<file path="config.mk">
export PLATFORM = asap7
export DESIGN_NAME = serial_sub_cmp
export DESIGN_NICKNAME = d
export VERILOG_FILES = /design/src/rtl/serial_sub_cmp.sv
export SDC_FILE = /design/constraint.sdc
export NUM_CORES = 1
export LEC_CHECK = 0
export BUFFER_PORTS_ARGS = -buffer_cell BUFx3_ASAP7_75t_R
export CAP_MARGIN = 20
export CORE_MARGIN = 2.5
export CORE_UTILIZATION = 60
export CORNER = TC
export DETAILED_ROUTE_END_ITERATION = 8
export PLACE_DENSITY = 0.84
export SLEW_MARGIN = 20
export SYNTH_ARGS = -nofsm -noshare
export SYNTH_HDL_FRONTEND = slang
export SYNTH_SLANG_ARGS = --single-unit
</file>
<file path="constraint.sdc">
# times in ps, capacitances in fF
create_clock -name clk -period 530 [get_ports clk]
set_clock_uncertainty 5 [all_clocks]
set_input_delay 0 -clock clk [delete_from_list [all_inputs] [get_ports clk]]
set_output_delay 0 -clock clk [all_outputs]
set_load 1 [all_outputs]
</file>
<file path="src/rtl/serial_sub_cmp.sv">
// Bit-serial subtract-and-compare: diff = a - b one bit per cycle (LSB first),
// then registered lt/gt/eq/ovf flags in signed or unsigned mode.
module serial_sub_cmp #(
   parameter int unsigned WIDTH = 16
) (
   input  logic             clk,
   input  logic             rst_n,
   input  logic             start,
   input  logic [WIDTH-1:0] a,
   input  logic [WIDTH-1:0] b,
   input  logic             signed_mode,
   output logic             busy,
   output logic             done,
   output logic [WIDTH-1:0] diff,
   output logic             lt,
   output logic             gt,
   output logic             eq,
   output logic             ovf
);

   localparam int unsigned CW = (WIDTH > 1) ? $clog2(WIDTH) : 1;

   typedef enum logic [1:0] {IDLE, SHIFT, DONE} state_t;

   state_t           state, state_nx;
   logic [WIDTH-1:0] a_sh, a_sh_nx;
   logic [WIDTH-1:0] b_sh, b_sh_nx;
   logic [WIDTH-1:0] acc, acc_nx;
   logic             carry, carry_nx;
   logic             mode, mode_nx;
   logic [CW-1:0]    cnt, cnt_nx;
   logic             busy_nx, done_nx;
   logic [WIDTH-1:0] diff_nx;
   logic             lt_nx, gt_nx, eq_nx, ovf_nx;

   // One full-adder slice plus the flag values for the final bit
   logic             b_inv, sum_bit, cout_bit, last_bit;
   logic [WIDTH-1:0] full_diff;
   logic             ovf_bit, lt_bit, eq_bit;

   always_comb begin
      b_inv     = ~b_sh[0];
      sum_bit   = a_sh[0] ^ b_inv ^ carry;
      cout_bit  = (a_sh[0] & b_inv) | (a_sh[0] & carry) | (b_inv & carry);
      full_diff = {sum_bit, acc[WIDTH-1:1]};
      last_bit  = (cnt == CW'(WIDTH - 1));
      // carry currently held is the carry into the MSB when the last bit is processed
      ovf_bit   = carry ^ cout_bit;
      lt_bit    = mode ? (full_diff[WIDTH-1] ^ ovf_bit) : ~cout_bit;
      eq_bit    = (full_diff == '0);
   end

   // Next-state and registered-output logic
   always_comb begin
      state_nx = state;
      a_sh_nx  = a_sh;
      b_sh_nx  = b_sh;
      acc_nx   = acc;
      carry_nx = carry;
      mode_nx  = mode;
      cnt_nx   = cnt;
      busy_nx  = 1'b0;
      done_nx  = 1'b0;
      diff_nx  = diff;
      lt_nx    = lt;
      gt_nx    = gt;
      eq_nx    = eq;
      ovf_nx   = ovf;

      case (state)
         IDLE, DONE: begin
            if (start) begin
               state_nx = SHIFT;
               a_sh_nx  = a;
               b_sh_nx  = b;
               mode_nx  = signed_mode;
               carry_nx = 1'b1;
               cnt_nx   = '0;
               busy_nx  = 1'b1;
            end else begin
               state_nx = IDLE;
            end
         end
         SHIFT: begin
            a_sh_nx  = a_sh >> 1;
            b_sh_nx  = b_sh >> 1;
            acc_nx   = full_diff;
            carry_nx = cout_bit;
            cnt_nx   = cnt + CW'(1);
            if (last_bit) begin
               state_nx = DONE;
               done_nx  = 1'b1;
               diff_nx  = full_diff;
               ovf_nx   = ovf_bit;
               lt_nx    = lt_bit;
               eq_nx    = eq_bit;
               gt_nx    = ~lt_bit & ~eq_bit;
            end else begin
               busy_nx = 1'b1;
            end
         end
         default: state_nx = IDLE;
      endcase
   end

   always_ff @(posedge clk or negedge rst_n) begin
      if (!rst_n) begin
         state <= IDLE;
         a_sh  <= '0;
         b_sh  <= '0;
         acc   <= '0;
         carry <= 1'b0;
         mode  <= 1'b0;
         cnt   <= '0;
         busy  <= 1'b0;
         done  <= 1'b0;
         diff  <= '0;
         lt    <= 1'b0;
         gt    <= 1'b0;
         eq    <= 1'b0;
         ovf   <= 1'b0;
      end else begin
         state <= state_nx;
         a_sh  <= a_sh_nx;
         b_sh  <= b_sh_nx;
         acc   <= acc_nx;
         carry <= carry_nx;
         mode  <= mode_nx;
         cnt   <= cnt_nx;
         busy  <= busy_nx;
         done  <= done_nx;
         diff  <= diff_nx;
         lt    <= lt_nx;
         gt    <= gt_nx;
         eq    <= eq_nx;
         ovf   <= ovf_nx;
      end
   end

endmodule

</file>
==> out/qor.tcl, run 1 <==
set qor(run_status) {complete, no violations}
set qor(clk_root_buffer_cell) {BUFx2_ASAP7_75t_R}
set qor(average_wire_length_per_cell_after_detail_routing_um) 1.88
set qor(rsz0062_at_grt) {false}
set qor(drt_iter0_drc) 159
set qor(grt_remaining_overflow) 0
set qor(cts.clk_slew.worst_paths_ps) 38
set qor(slew-limit-headroom) 0.475
set qor(tightest_slew_ps) 168
set qor(path_buf_inv) 2
set qor(multi_input_comb_area_sq_um) 17.4
set qor(cts.sinks) 77
set qor(cts.htree.levels) 3
set qor(rr_worst_depth) 5
set qor(timing.max_cap.violations) 0
set qor(critical_path.startpoint) {state[0]$_DFFE_PN0P_}
set qor(grt_pass1_vias) 3735
set qor(setup_viol) 0
set qor(crit_fanout) 36
set qor(critPathArrivalTime_ps) 432
set qor(die_area_sq_um) 202
set qor(grt_pass1_wl_um) 1900
set qor(hold_path.class) {primary input to async pin}
set qor(initial_utilization) 0.624
set qor(crit_chain) {INVx1 > AND2x2 > AO32x1 > BUFx2 > AO21x1}
set qor(route.detailed.vias_per_inst) 6.48
set qor(worst_hold_slack_ps) 6.62
set qor(design.final.nets) 597
set qor(layout_commonest_cell) {BUFx2_ASAP7_75t_R}
set qor(seq_area_frac_synth) 0.572
set qor(grt_use_total) 0.0720
set qor(critical_path_cell_count) 5
set qor(clock_path_buffers) 2
set qor(syn2layout_area_growth_pct) 35.1
set qor(cp-start-kind) {register}
set qor(route.final.wire_length_um) 1190
set qor(route.m4.wl_um) 184
set qor(design.core.area_sq_um) 81.8
set qor(wl_m2_um) 364
set qor(num_io_pins) 58
set qor(synth.ff_latch_count) 77
set qor(register_area_sq_um) 29.2
set qor(final_antenna_net_count) 0
set qor(yosysWarningCount) 1
set qor(reg_to_reg_setup_timing_slack_ps) 140
set qor(irDropWorstVdd_mv) 3.25
set qor(detail_route.drc_violations) 0
set qor(drive_gt1_frac) 0.383
set qor(netlist_instances) 331
set qor(cts_made_buffers) 9
set qor(achievable-frequency_ghz) 2.56
set qor(die_h_um) 14.2
set qor(clock_period_minus_worst_slack_ps) 390
set qor(crit_required_ps) 571
set qor(worst_path_largest_cell_delay_ps) 106
set qor(leakage_nw) 44.1
set qor(tritoncts) {done}
set qor(place.detailed.hpwl_um) 671
set qor(rr_startpoint) {state[0]$_DFFE_PN0P_}
set qor(timing.setup.tns_ps) 0
set qor(placer_s_final_routability_congestion_estimate) 0.529
set qor(min_period_over_period) 0.737
set qor(route.m3.wl_um) 601
set qor(worst_path_max_delay_cell) {DFFASRHQNx1_ASAP7_75t_R}
set qor(diodes) 0
set qor(post-cts-setup-buffer-count) 0
set qor(port_buffers) 57
set qor(highest-signal-layer) {M6}
set qor(maxSlewViolCount) 0
set qor(clk_latency_ps) 65
set qor(pwr_density_cell_mw_per_mm2) 12000
set qor(post_synth_instance_area_sq_um) 51.1
set qor(cts_hold_buffers) 106
set qor(layout_common_cells) {BUFx2_ASAP7_75t_R, DFFASRHQNx1_ASAP7_75t_R, TIEHIx1_ASAP7_75t_R}
set qor(crit_type) {register to register}
set qor(timing.critical_path.to_type) {register}
set qor(first_pass_iters) 4
set qor(critical-path-top-delay-family) {flip-flops}
set qor(timing_hold_violations_final) 0
set qor(syn_area_per_cell_sq_um) 0.154
set qor(dr_total_vias) 4095
set qor(final.fill_count) 308
set qor(largest_net_degree_at_the_start_of_global_routing) 78
set qor(row_count) 33
set qor(netlist-cell-type-count) 27
set qor(die_w_um) 14.2
set qor(timing.rr.end) {a_sh[11]$_DFFE_PN0P_}
worst register-to-register path, stage by stage (launching register included):
cell and delay, ps:
DFFASRHQNx1_ASAP7_75t_R 106, INVx1_ASAP7_75t_R 83, AND2x2_ASAP7_75t_R 84, AO32x1_ASAP7_75t_R 57
BUFx2_ASAP7_75t_R 20, AO21x1_ASAP7_75t_R 18
synth_stat cells, drive strengths merged:
cell type / instances / area share
MAJ: 1 / 0.0026
BUF: 24 / 0.036
OA211: 2 / 0.0046
AOI22: 1 / 0.0029
AO22: 2 / 0.0051
NOR2: 2 / 0.0034
AO32: 32 / 0.073
TIEHI: 1 / 0.00086
OR4: 1 / 0.0020
AOI21: 29 / 0.066
OAI22: 1 / 0.0029
AND4: 3 / 0.0060
DFFASRHQN: 77 / 0.57
INV: 60 / 0.052
XNOR2: 3 / 0.0094
OAI21: 3 / 0.0069
AND2: 17 / 0.029
AND5: 1 / 0.0023
AO21: 36 / 0.062
OR3: 4 / 0.0071
OR2: 3 / 0.0051
OA21: 6 / 0.012
NAND2: 5 / 0.0086
AND3: 17 / 0.029
sequential cells by signal, summed over array words and instances, names as in the netlist:
register	cells
a_sh	16
b_sh	16
diff	16
acc	15
cnt	4
state	2
busy	1
carry	1
done	1
eq	1
gt	1
lt	1
mode	1
ovf	1
power by group:
group / internal (mW) / switching, mW
clock network: 0.0357 / 0.0594
logic: 0.213 / 0.175
registers: 0.282 / 0.0647
layer usage:
| metal | global-route usage | vias to the layer above |
|---|---|---|
| M7 | 0 | - |
| M6 | 0 | 0 |
| M5 | 0.0170 | 2 |
| M4 | 0.0338 | 34 |
| M3 | 0.148 | 391 |
| M2 | 0.151 | 2159 |
| M1 | - | 1509 |
through the flow:
| step | power, mW | util | setup slack (ps) | cells | instance area [sq um] |
|---|---|---|---|---|---|
| 2_1_floorplan | 0.618 | - | 279 | 407 | 54.4 |
| 3_3_place_gp | 0.676 | 0.728 | 184 | 507 | 59.6 |
| 3_5_place_dp | 0.683 | 0.728 | 181 | 507 | 59.6 |
| 4_1_cts | 0.818 | 0.841 | 161 | 629 | 68.8 |
| 5_1_grt | 0.857 | 0.843 | 133 | 632 | 69.0 |
| 6_report | 0.829 | 0.843 | 140 | 632 | 69.0 |
how the worst max path moves through the flow:
stage | endpoint | slack [ps]
2_1_floorplan | diff[7]$_DFFE_PN0P_ | 279
3_3_place_gp | diff[15]$_DFFE_PN0P_ | 184
3_5_place_dp | ovf$_DFFE_PN0P_ | 181
4_1_cts | a_sh[2]$_DFFE_PN0P_ | 161
5_1_grt | a_sh[13]$_DFFE_PN0P_ | 133
6_report | a_sh[11]$_DFFE_PN0P_ | 140
cell families (layout without fill, tap and decap cells):
kind of cell,after synthesis,count (layout),share of synthesized area
other,1,77,0.000857
adders and majority gates,1,1,0.00257
buffers and inverters,84,243,0.0874
xor gates and xnor gates,3,3,0.00942
DFF,77,77,0.572
AOI/OAI and AO/OA,112,112,0.235
and+or+nand+nor,53,53,0.0928
final cells by class:
type / instances / share of cell area
clock buffers: 13 / 0.0167
clock inverters: 3 / 0.00338
inverters: 60 / 0.0383
multi-input cells: 169 / 0.252
flip-flops and latches: 77 / 0.423
well taps: 66 / 0.0279
tie cells: 77 / 0.0488
repair buffers: 167 / 0.190
No activity file was read; power rests on OpenSTA's default activity.
==> inputs of run 2 (changes only) <==
CORE_UTILIZATION = 57   (was 60)
PLACE_DENSITY = 0.81   (was 0.84)
clock period = 380 ps   (was 530 ps; I/O delays follow)
==> run 2 against run 1 <==
Net effect: clock power is 45% higher; critical endpoint is now diff[15]$_DFFE_PN0P_; flip-flop and latch count unchanged; global-route usage shrank 0.20 points; worst hold slack better by 1.0 ps; first-iteration DRC count shrank 11%; largest cell class unchanged; count of clock-buffer cells in the layout up 1; critical path type unchanged; combinational power rose by 41%; register-to-register slack worse by 94 ps; sequential share of layout area shrank 0.16 points; via count up 2.6%; final area increased by 0.38%; critical path depth shrank 1.
==> out/qor.tcl, run 2 (synthesized netlist as in run 1, its figures left out) <==
set qor(design.final.nets) 599 ;# +0.34%
set qor(clock_period_minus_worst_slack_ps) 335 ;# -55.8 ps
set qor(final_antenna_net_count) 0 ;# unchanged
set qor(critical_path.startpoint) {cnt[0]$_DFFE_PN0P_}
set qor(layout_common_cells) {BUFx2_ASAP7_75t_R, DFFASRHQNx1_ASAP7_75t_R, TIEHIx1_ASAP7_75t_R}
set qor(critPathArrivalTime_ps) 375 ;# -56 ps
set qor(grt_pass1_vias) 3870 ;# +3.6%
set qor(design.core.area_sq_um) 86.3 ;# +5.5%
set qor(rr_startpoint) {cnt[0]$_DFFE_PN0P_}
set qor(route.final.wire_length_um) 1210 ;# +1.9%
set qor(grt_use_total) 0.0700 ;# -0.00196
set qor(average_wire_length_per_cell_after_detail_routing_um) 1.91 ;# +1.6%
set qor(port_buffers) 57 ;# unchanged
set qor(die_h_um) 14.5 ;# +1.7%
set qor(clk_latency_ps) 65 ;# about the same
set qor(post-cts-setup-buffer-count) 0 ;# unchanged
set qor(die_w_um) 14.5 ;# +1.7%
set qor(final.fill_count) 362 ;# +18%
set qor(grt_remaining_overflow) 0 ;# unchanged
set qor(route.detailed.vias_per_inst) 6.62 ;# +2.2%
set qor(timing.max_cap.violations) 0 ;# unchanged
set qor(crit_fanout) 23 ;# -36%
set qor(clock_path_buffers) 2 ;# unchanged
set qor(slew-limit-headroom) 0.502 ;# +0.0268
set qor(cts.sinks) 77 ;# unchanged
set qor(tightest_slew_ps) 159 ;# -8.58 ps
set qor(timing_hold_violations_final) 0 ;# unchanged
set qor(pwr_density_cell_mw_per_mm2) 16800 ;# +40%
set qor(cp-start-kind) {register}
set qor(top_registers) {a_sh (16), b_sh (16), diff (16)}
set qor(crit_required_ps) 421 ;# -150 ps
set qor(drt_iter0_drc) 141 ;# -11%
set qor(placer_s_final_routability_congestion_estimate) 0.524 ;# -1.0%
set qor(timing.critical_path.to_type) {register}
set qor(cts_made_buffers) 9 ;# unchanged
set qor(tritoncts) {done}
set qor(hold_path.class) {primary input to async pin}
set qor(worst_hold_slack_ps) 7.63 ;# +1.01 ps
set qor(cts.clk_slew.worst_paths_ps) 38 ;# about the same
set qor(achievable-frequency_ghz) 2.99 ;# +17%
set qor(row_count) 34 ;# +3.0%
set qor(reg_to_reg_setup_timing_slack_ps) 45 ;# -94 ps
set qor(cts_hold_buffers) 106 ;# unchanged
set qor(num_io_pins) 58 ;# unchanged
set qor(grt_pass1_wl_um) 1960 ;# +3.0%
set qor(crit_type) {register to register}
set qor(leakage_nw) 44.6 ;# +1.2%
set qor(place.detailed.hpwl_um) 678 ;# +1.0%
set qor(clk_root_buffer_cell) {BUFx2_ASAP7_75t_R}
set qor(first_pass_iters) 4 ;# unchanged
set qor(die_area_sq_um) 209 ;# +3.4%
set qor(maxSlewViolCount) 0 ;# unchanged
set qor(run_status) {complete, no violations}
set qor(initial_utilization) 0.592 ;# -0.0323
set qor(diodes) 0 ;# unchanged
set qor(timing.rr.end) {diff[15]$_DFFE_PN0P_}
set qor(cts.htree.levels) 3 ;# unchanged
set qor(rr_worst_depth) 4 ;# -1
set qor(worstSetupEndpoint) {diff[15]$_DFFE_PN0P_}
set qor(syn2layout_area_growth_pct) 35.6
set qor(min_period_over_period) 0.880 ;# +0.144
set qor(irDropWorstVdd_mv) 5.01 ;# +54%
set qor(layout_commonest_cell) {BUFx2_ASAP7_75t_R}
set qor(rsz0062_at_grt) {false}
set qor(detail_route.drc_violations) 0 ;# unchanged
set qor(setup_viol) 0 ;# unchanged
set qor(timing.setup.tns_ps) 0 ;# unchanged
set qor(drive_gt1_frac) 0.383 ;# unchanged
set qor(largest_net_degree_at_the_start_of_global_routing) 78 ;# unchanged
set qor(dr_total_vias) 4200 ;# +2.6%
run 2: worst max-delay path, stage by stage (launching register included):
cell                     delay (ps)
DFFASRHQNx1_ASAP7_75t_R          82
OR4x1_ASAP7_75t_R                51
OR3x2_ASAP7_75t_R                68
INVx2_ASAP7_75t_R                67
OA21x2_ASAP7_75t_R               39
run 2: stage by stage:
step / total power [mW] / setup WS, ps / cells / cell area (sq um) / utilization
3_5_place_dp: 0.955 / 53.8 / 511 / 59.8 / 0.693
3_3_place_gp: 0.945 / 63.7 / 511 / 59.8 / 0.693
2_1_floorplan: 0.862 / 129 / 407 / 54.4 / -
4_1_cts: 1.15 / 46.5 / 631 / 69.0 / 0.800
5_1_grt: 1.20 / 34.4 / 634 / 69.3 / 0.803
6_report: 1.16 / 45.4 / 634 / 69.3 / 0.803
run 2: how the worst min path moves through the flow:
stage	from	slack, ps	endpoint
3_5_place_dp	signed_mode	21	mode$_DFFE_PN0P_
5_1_grt	rst_n	9	diff[14]$_DFFE_PN0P_
2_1_floorplan	rst_n	-26	a_sh[0]$_DFFE_PN0P_
3_3_place_gp	signed_mode	21	mode$_DFFE_PN0P_
4_1_cts	a[15]	-2	a_sh[15]$_DFFE_PN0P_
6_report	rst_n	8	a_sh[13]$_DFFE_PN0P_
run 2: report_power, final:
group	switching [mW]	total [mW]	internal, mW
clock	0.0760	0.138	0.0617
combinational	0.248	0.546	0.298
sequential	0.0845	0.478	0.393
run 2: routing by layer:
layer | routed length (um) | vias up | track usage
M1 | - | 1511 | -
M2 | 367 | 2238 | 0.143
M3 | 622 | 398 | 0.143
M4 | 179 | 53 | 0.0325
M5 | 45 | 0 | 0.0232
M6 | 0 | 0 | 0
M7 | 0 | - | 0
run 2: area by class of cell:
type | instances | area [sq um] | share of cell area
timing repair buffer | 169 | 13.3 | 0.192
multi-input combinational | 169 | 17.4 | 0.251
tap | 68 | 1.98 | 0.0286
inverter | 60 | 2.64 | 0.0381
clock buffer | 14 | 1.41 | 0.0204
sequential | 77 | 29.2 | 0.421
tie | 77 | 3.37 | 0.0486
==> inputs of run 3 (changes only) <==
REMOVE_ABC_BUFFERS = 1   (was default)
clock period = 370 ps   (was 380 ps; I/O delays follow)
==> run 3 against run 2 <==
Net effect: maximum frequency is 1.1% higher; sequential share of layout area barely moved; clock power about the same; count of clock-buffer cells in the layout is 3 lower; total power rose by 2.3%; core utilization about the same.
==> out/qor.tcl, run 3 (synthesized netlist as in run 1, its figures left out) <==
set qor(route.detailed.vias_per_inst) 6.50 ;# -1.9%
set qor(grt_use_total) 0.0685 ;# -0.00151
set qor(cp-start-kind) {register}
set qor(drt_iter0_drc) 139 ;# -1.4%
set qor(worst_path_max_delay_cell) {DFFASRHQNx1_ASAP7_75t_R}
set qor(worst_hold_slack_ps) 7.14 ;# -0.493 ps
set qor(crit_required_ps) 414 ;# -6 ps
set qor(pwr_density_cell_mw_per_mm2) 17200 ;# +2.3%
set qor(hold_path.class) {primary input to register}
set qor(row_count) 34 ;# unchanged
set qor(clock_path_buffers) 2 ;# unchanged
set qor(timing.max_cap.violations) 0 ;# unchanged
set qor(design.core.area_sq_um) 86.3 ;# unchanged
set qor(design.final.nets) 599 ;# unchanged
set qor(top_registers) {a_sh (16), b_sh (16), diff (16)}
set qor(first_pass_iters) 4 ;# unchanged
set qor(slew-limit-headroom) 0.491 ;# -0.0103
set qor(average_wire_length_per_cell_after_detail_routing_um) 1.85 ;# -3.6%
set qor(cts.htree.levels) 3 ;# unchanged
set qor(leakage_nw) 44.5 ;# -0.17%
set qor(number_of_cells_traversed_by_the_worst_hold_path) 4
set qor(post_dp_cell_area_sq_um) 59.8 ;# unchanged
set qor(final.fill_count) 366 ;# +1.1%
set qor(cts_made_buffers) 9 ;# unchanged
set qor(path_buf_inv) 1 ;# unchanged
set qor(layout_common_cells) {BUFx2_ASAP7_75t_R, DFFASRHQNx1_ASAP7_75t_R, TIEHIx1_ASAP7_75t_R}
set qor(critPathArrivalTime_ps) 375 ;# about the same
set qor(pre_cts_slack_ps) 47.3 ;# -6.47 ps
set qor(timing.setup.tns_ps) 0 ;# unchanged
set qor(drive_gt1_frac) 0.386 ;# +0.00217
set qor(grt_remaining_overflow) 0 ;# unchanged
set qor(tightest_slew_ps) 163 ;# +3.31 ps
set qor(timing_hold_violations_final) 0 ;# unchanged
set qor(critical-path-top-delay-family) {simple AND/OR/NAND/NOR gates}
set qor(largest_net_degree_at_the_start_of_global_routing) 78 ;# unchanged
set qor(syn2layout_area_growth_pct) 35.7 ;# about the same
set qor(crit_chain) {OR4x1 > OR3x2 > INVx2 > OA21x2}
set qor(grt_pass1_wl_um) 1920 ;# -2.2%
set qor(maxSlewViolCount) 0 ;# unchanged
set qor(die_area_sq_um) 209 ;# unchanged
set qor(achievable-frequency_ghz) 3.02 ;# +1.1%
set qor(final_antenna_net_count) 0 ;# unchanged
set qor(worst_path_largest_cell_delay_ps) 81 ;# about the same
set qor(route.final.wire_length_um) 1170 ;# -3.3%
set qor(cts.sinks) 77 ;# unchanged
set qor(die_w_um) 14.5 ;# unchanged
set qor(detail_route.drc_violations) 0 ;# unchanged
set qor(crit_fanout) 23 ;# unchanged
set qor(layout_commonest_cell) {BUFx2_ASAP7_75t_R}
set qor(critical_path_cell_count) 4 ;# unchanged
set qor(initial_utilization) 0.592 ;# unchanged
set qor(grt_pass1_vias) 3920 ;# +1.3%
set qor(timing.critical_path.to_type) {register}
set qor(tritoncts) {done}
set qor(irDropWorstVdd_mv) 4.78 ;# -4.6%
set qor(timing.final.ws_setup_ps) 39.1 ;# -6.37 ps
set qor(num_io_pins) 58 ;# unchanged
set qor(place.detailed.hpwl_um) 682 ;# +0.50%
set qor(clk_latency_ps) 68 ;# +3 ps
set qor(port_buffers) 57 ;# unchanged
set qor(dr_total_vias) 4135 ;# -1.5%
set qor(min_period_over_period) 0.894 ;# +0.0140
set qor(die_h_um) 14.5 ;# unchanged
set qor(diodes) 0 ;# unchanged
set qor(placer_s_final_routability_congestion_estimate) 0.530 ;# +1.2%
set qor(rr_worst_depth) 4 ;# unchanged
set qor(rsz0062_at_grt) {false}
set qor(setup_viol) 0 ;# unchanged
set qor(run_status) {complete, no violations}
set qor(clock_period_minus_worst_slack_ps) 331 ;# -3.63 ps
set qor(fin_area_sq_um) 69.3 ;# about the same
set qor(cts.clk_slew.worst_paths_ps) 38 ;# about the same
set qor(clk_root_buffer_cell) {BUFx2_ASAP7_75t_R}
set qor(crit_type) {register to register}
-- run 3: cell count changes in the layout (fill, tap and decap cells not counted), sizes merged --
cell / delta
BUF: -3
INV: +5
-- run 3: per-layer routing --
metal  routed length, um  vias to the layer above  GRT usage
M1                     -                     1513          -
M2                   349                     2168      0.133
M3                   612                      392      0.146
M4                   161                       58     0.0284
M5                    50                        2     0.0263
M6                     0                        2          0
M7                     0                        -          0
-- run 3: tightest hold or removal path, stage by stage --
cell and delay, ps:
BUFx2_ASAP7_75t_R 14, BUFx3_ASAP7_75t_R 37, NAND2x1_ASAP7_75t_R 24, AND3x1_ASAP7_75t_R 21
-- run 3: area by class of cell --
class	count	area (sq um)	area share
Inverter	60	2.64	0.0381
Clock inverter	5	0.394	0.00568
Tie cell	77	3.37	0.0486
Sequential cell	77	29.2	0.421
Timing Repair Buffer	169	13.3	0.192
Clock buffer	11	1.04	0.0149
Multi-Input combinational cell	169	17.4	0.251
Tap cell	68	1.98	0.0286
-- run 3: final timing paths --
check,start,slack [ps],to
hold / removal,start,7,cnt[3]$_DFFE_PN0P_
setup reg to reg,cnt[0]$_DFFE_PN0P_,39,diff[15]$_DFFE_PN0P_
max in group asynchronous,rst_n,306,b_sh[8]$_DFFE_PN0P_
hold reg to reg,gt$_DFFE_PN0P_,51,gt$_DFFE_PN0P_
setup / recovery,cnt[0]$_DFFE_PN0P_,39,diff[15]$_DFFE_PN0P_
min in group asynchronous,rst_n,10,diff[5]$_DFFE_PN0P_
-- run 3: what timing repair did --
action / in CTS / in global routing
hold endpoints to repair: 113 / 3
setup buffers: 0 / 0
hold buffers: 106 / 3
-- run 3: power breakdown --
group | switching [mW] | internal [mW] | total [mW]
sequential | 0.0864 | 0.403 | 0.490
clock | 0.0883 | 0.0508 | 0.139
combinational | 0.253 | 0.307 | 0.560
-- run 3: per-stage QoR --
stage	power (mW)	instances	util
after floorplan	0.860	383	-
after global placement	0.969	511	0.693
after detailed placement	0.982	511	0.693
after CTS	1.18	633	0.801
after global routing	1.23	636	0.803
final	1.19	636	0.803
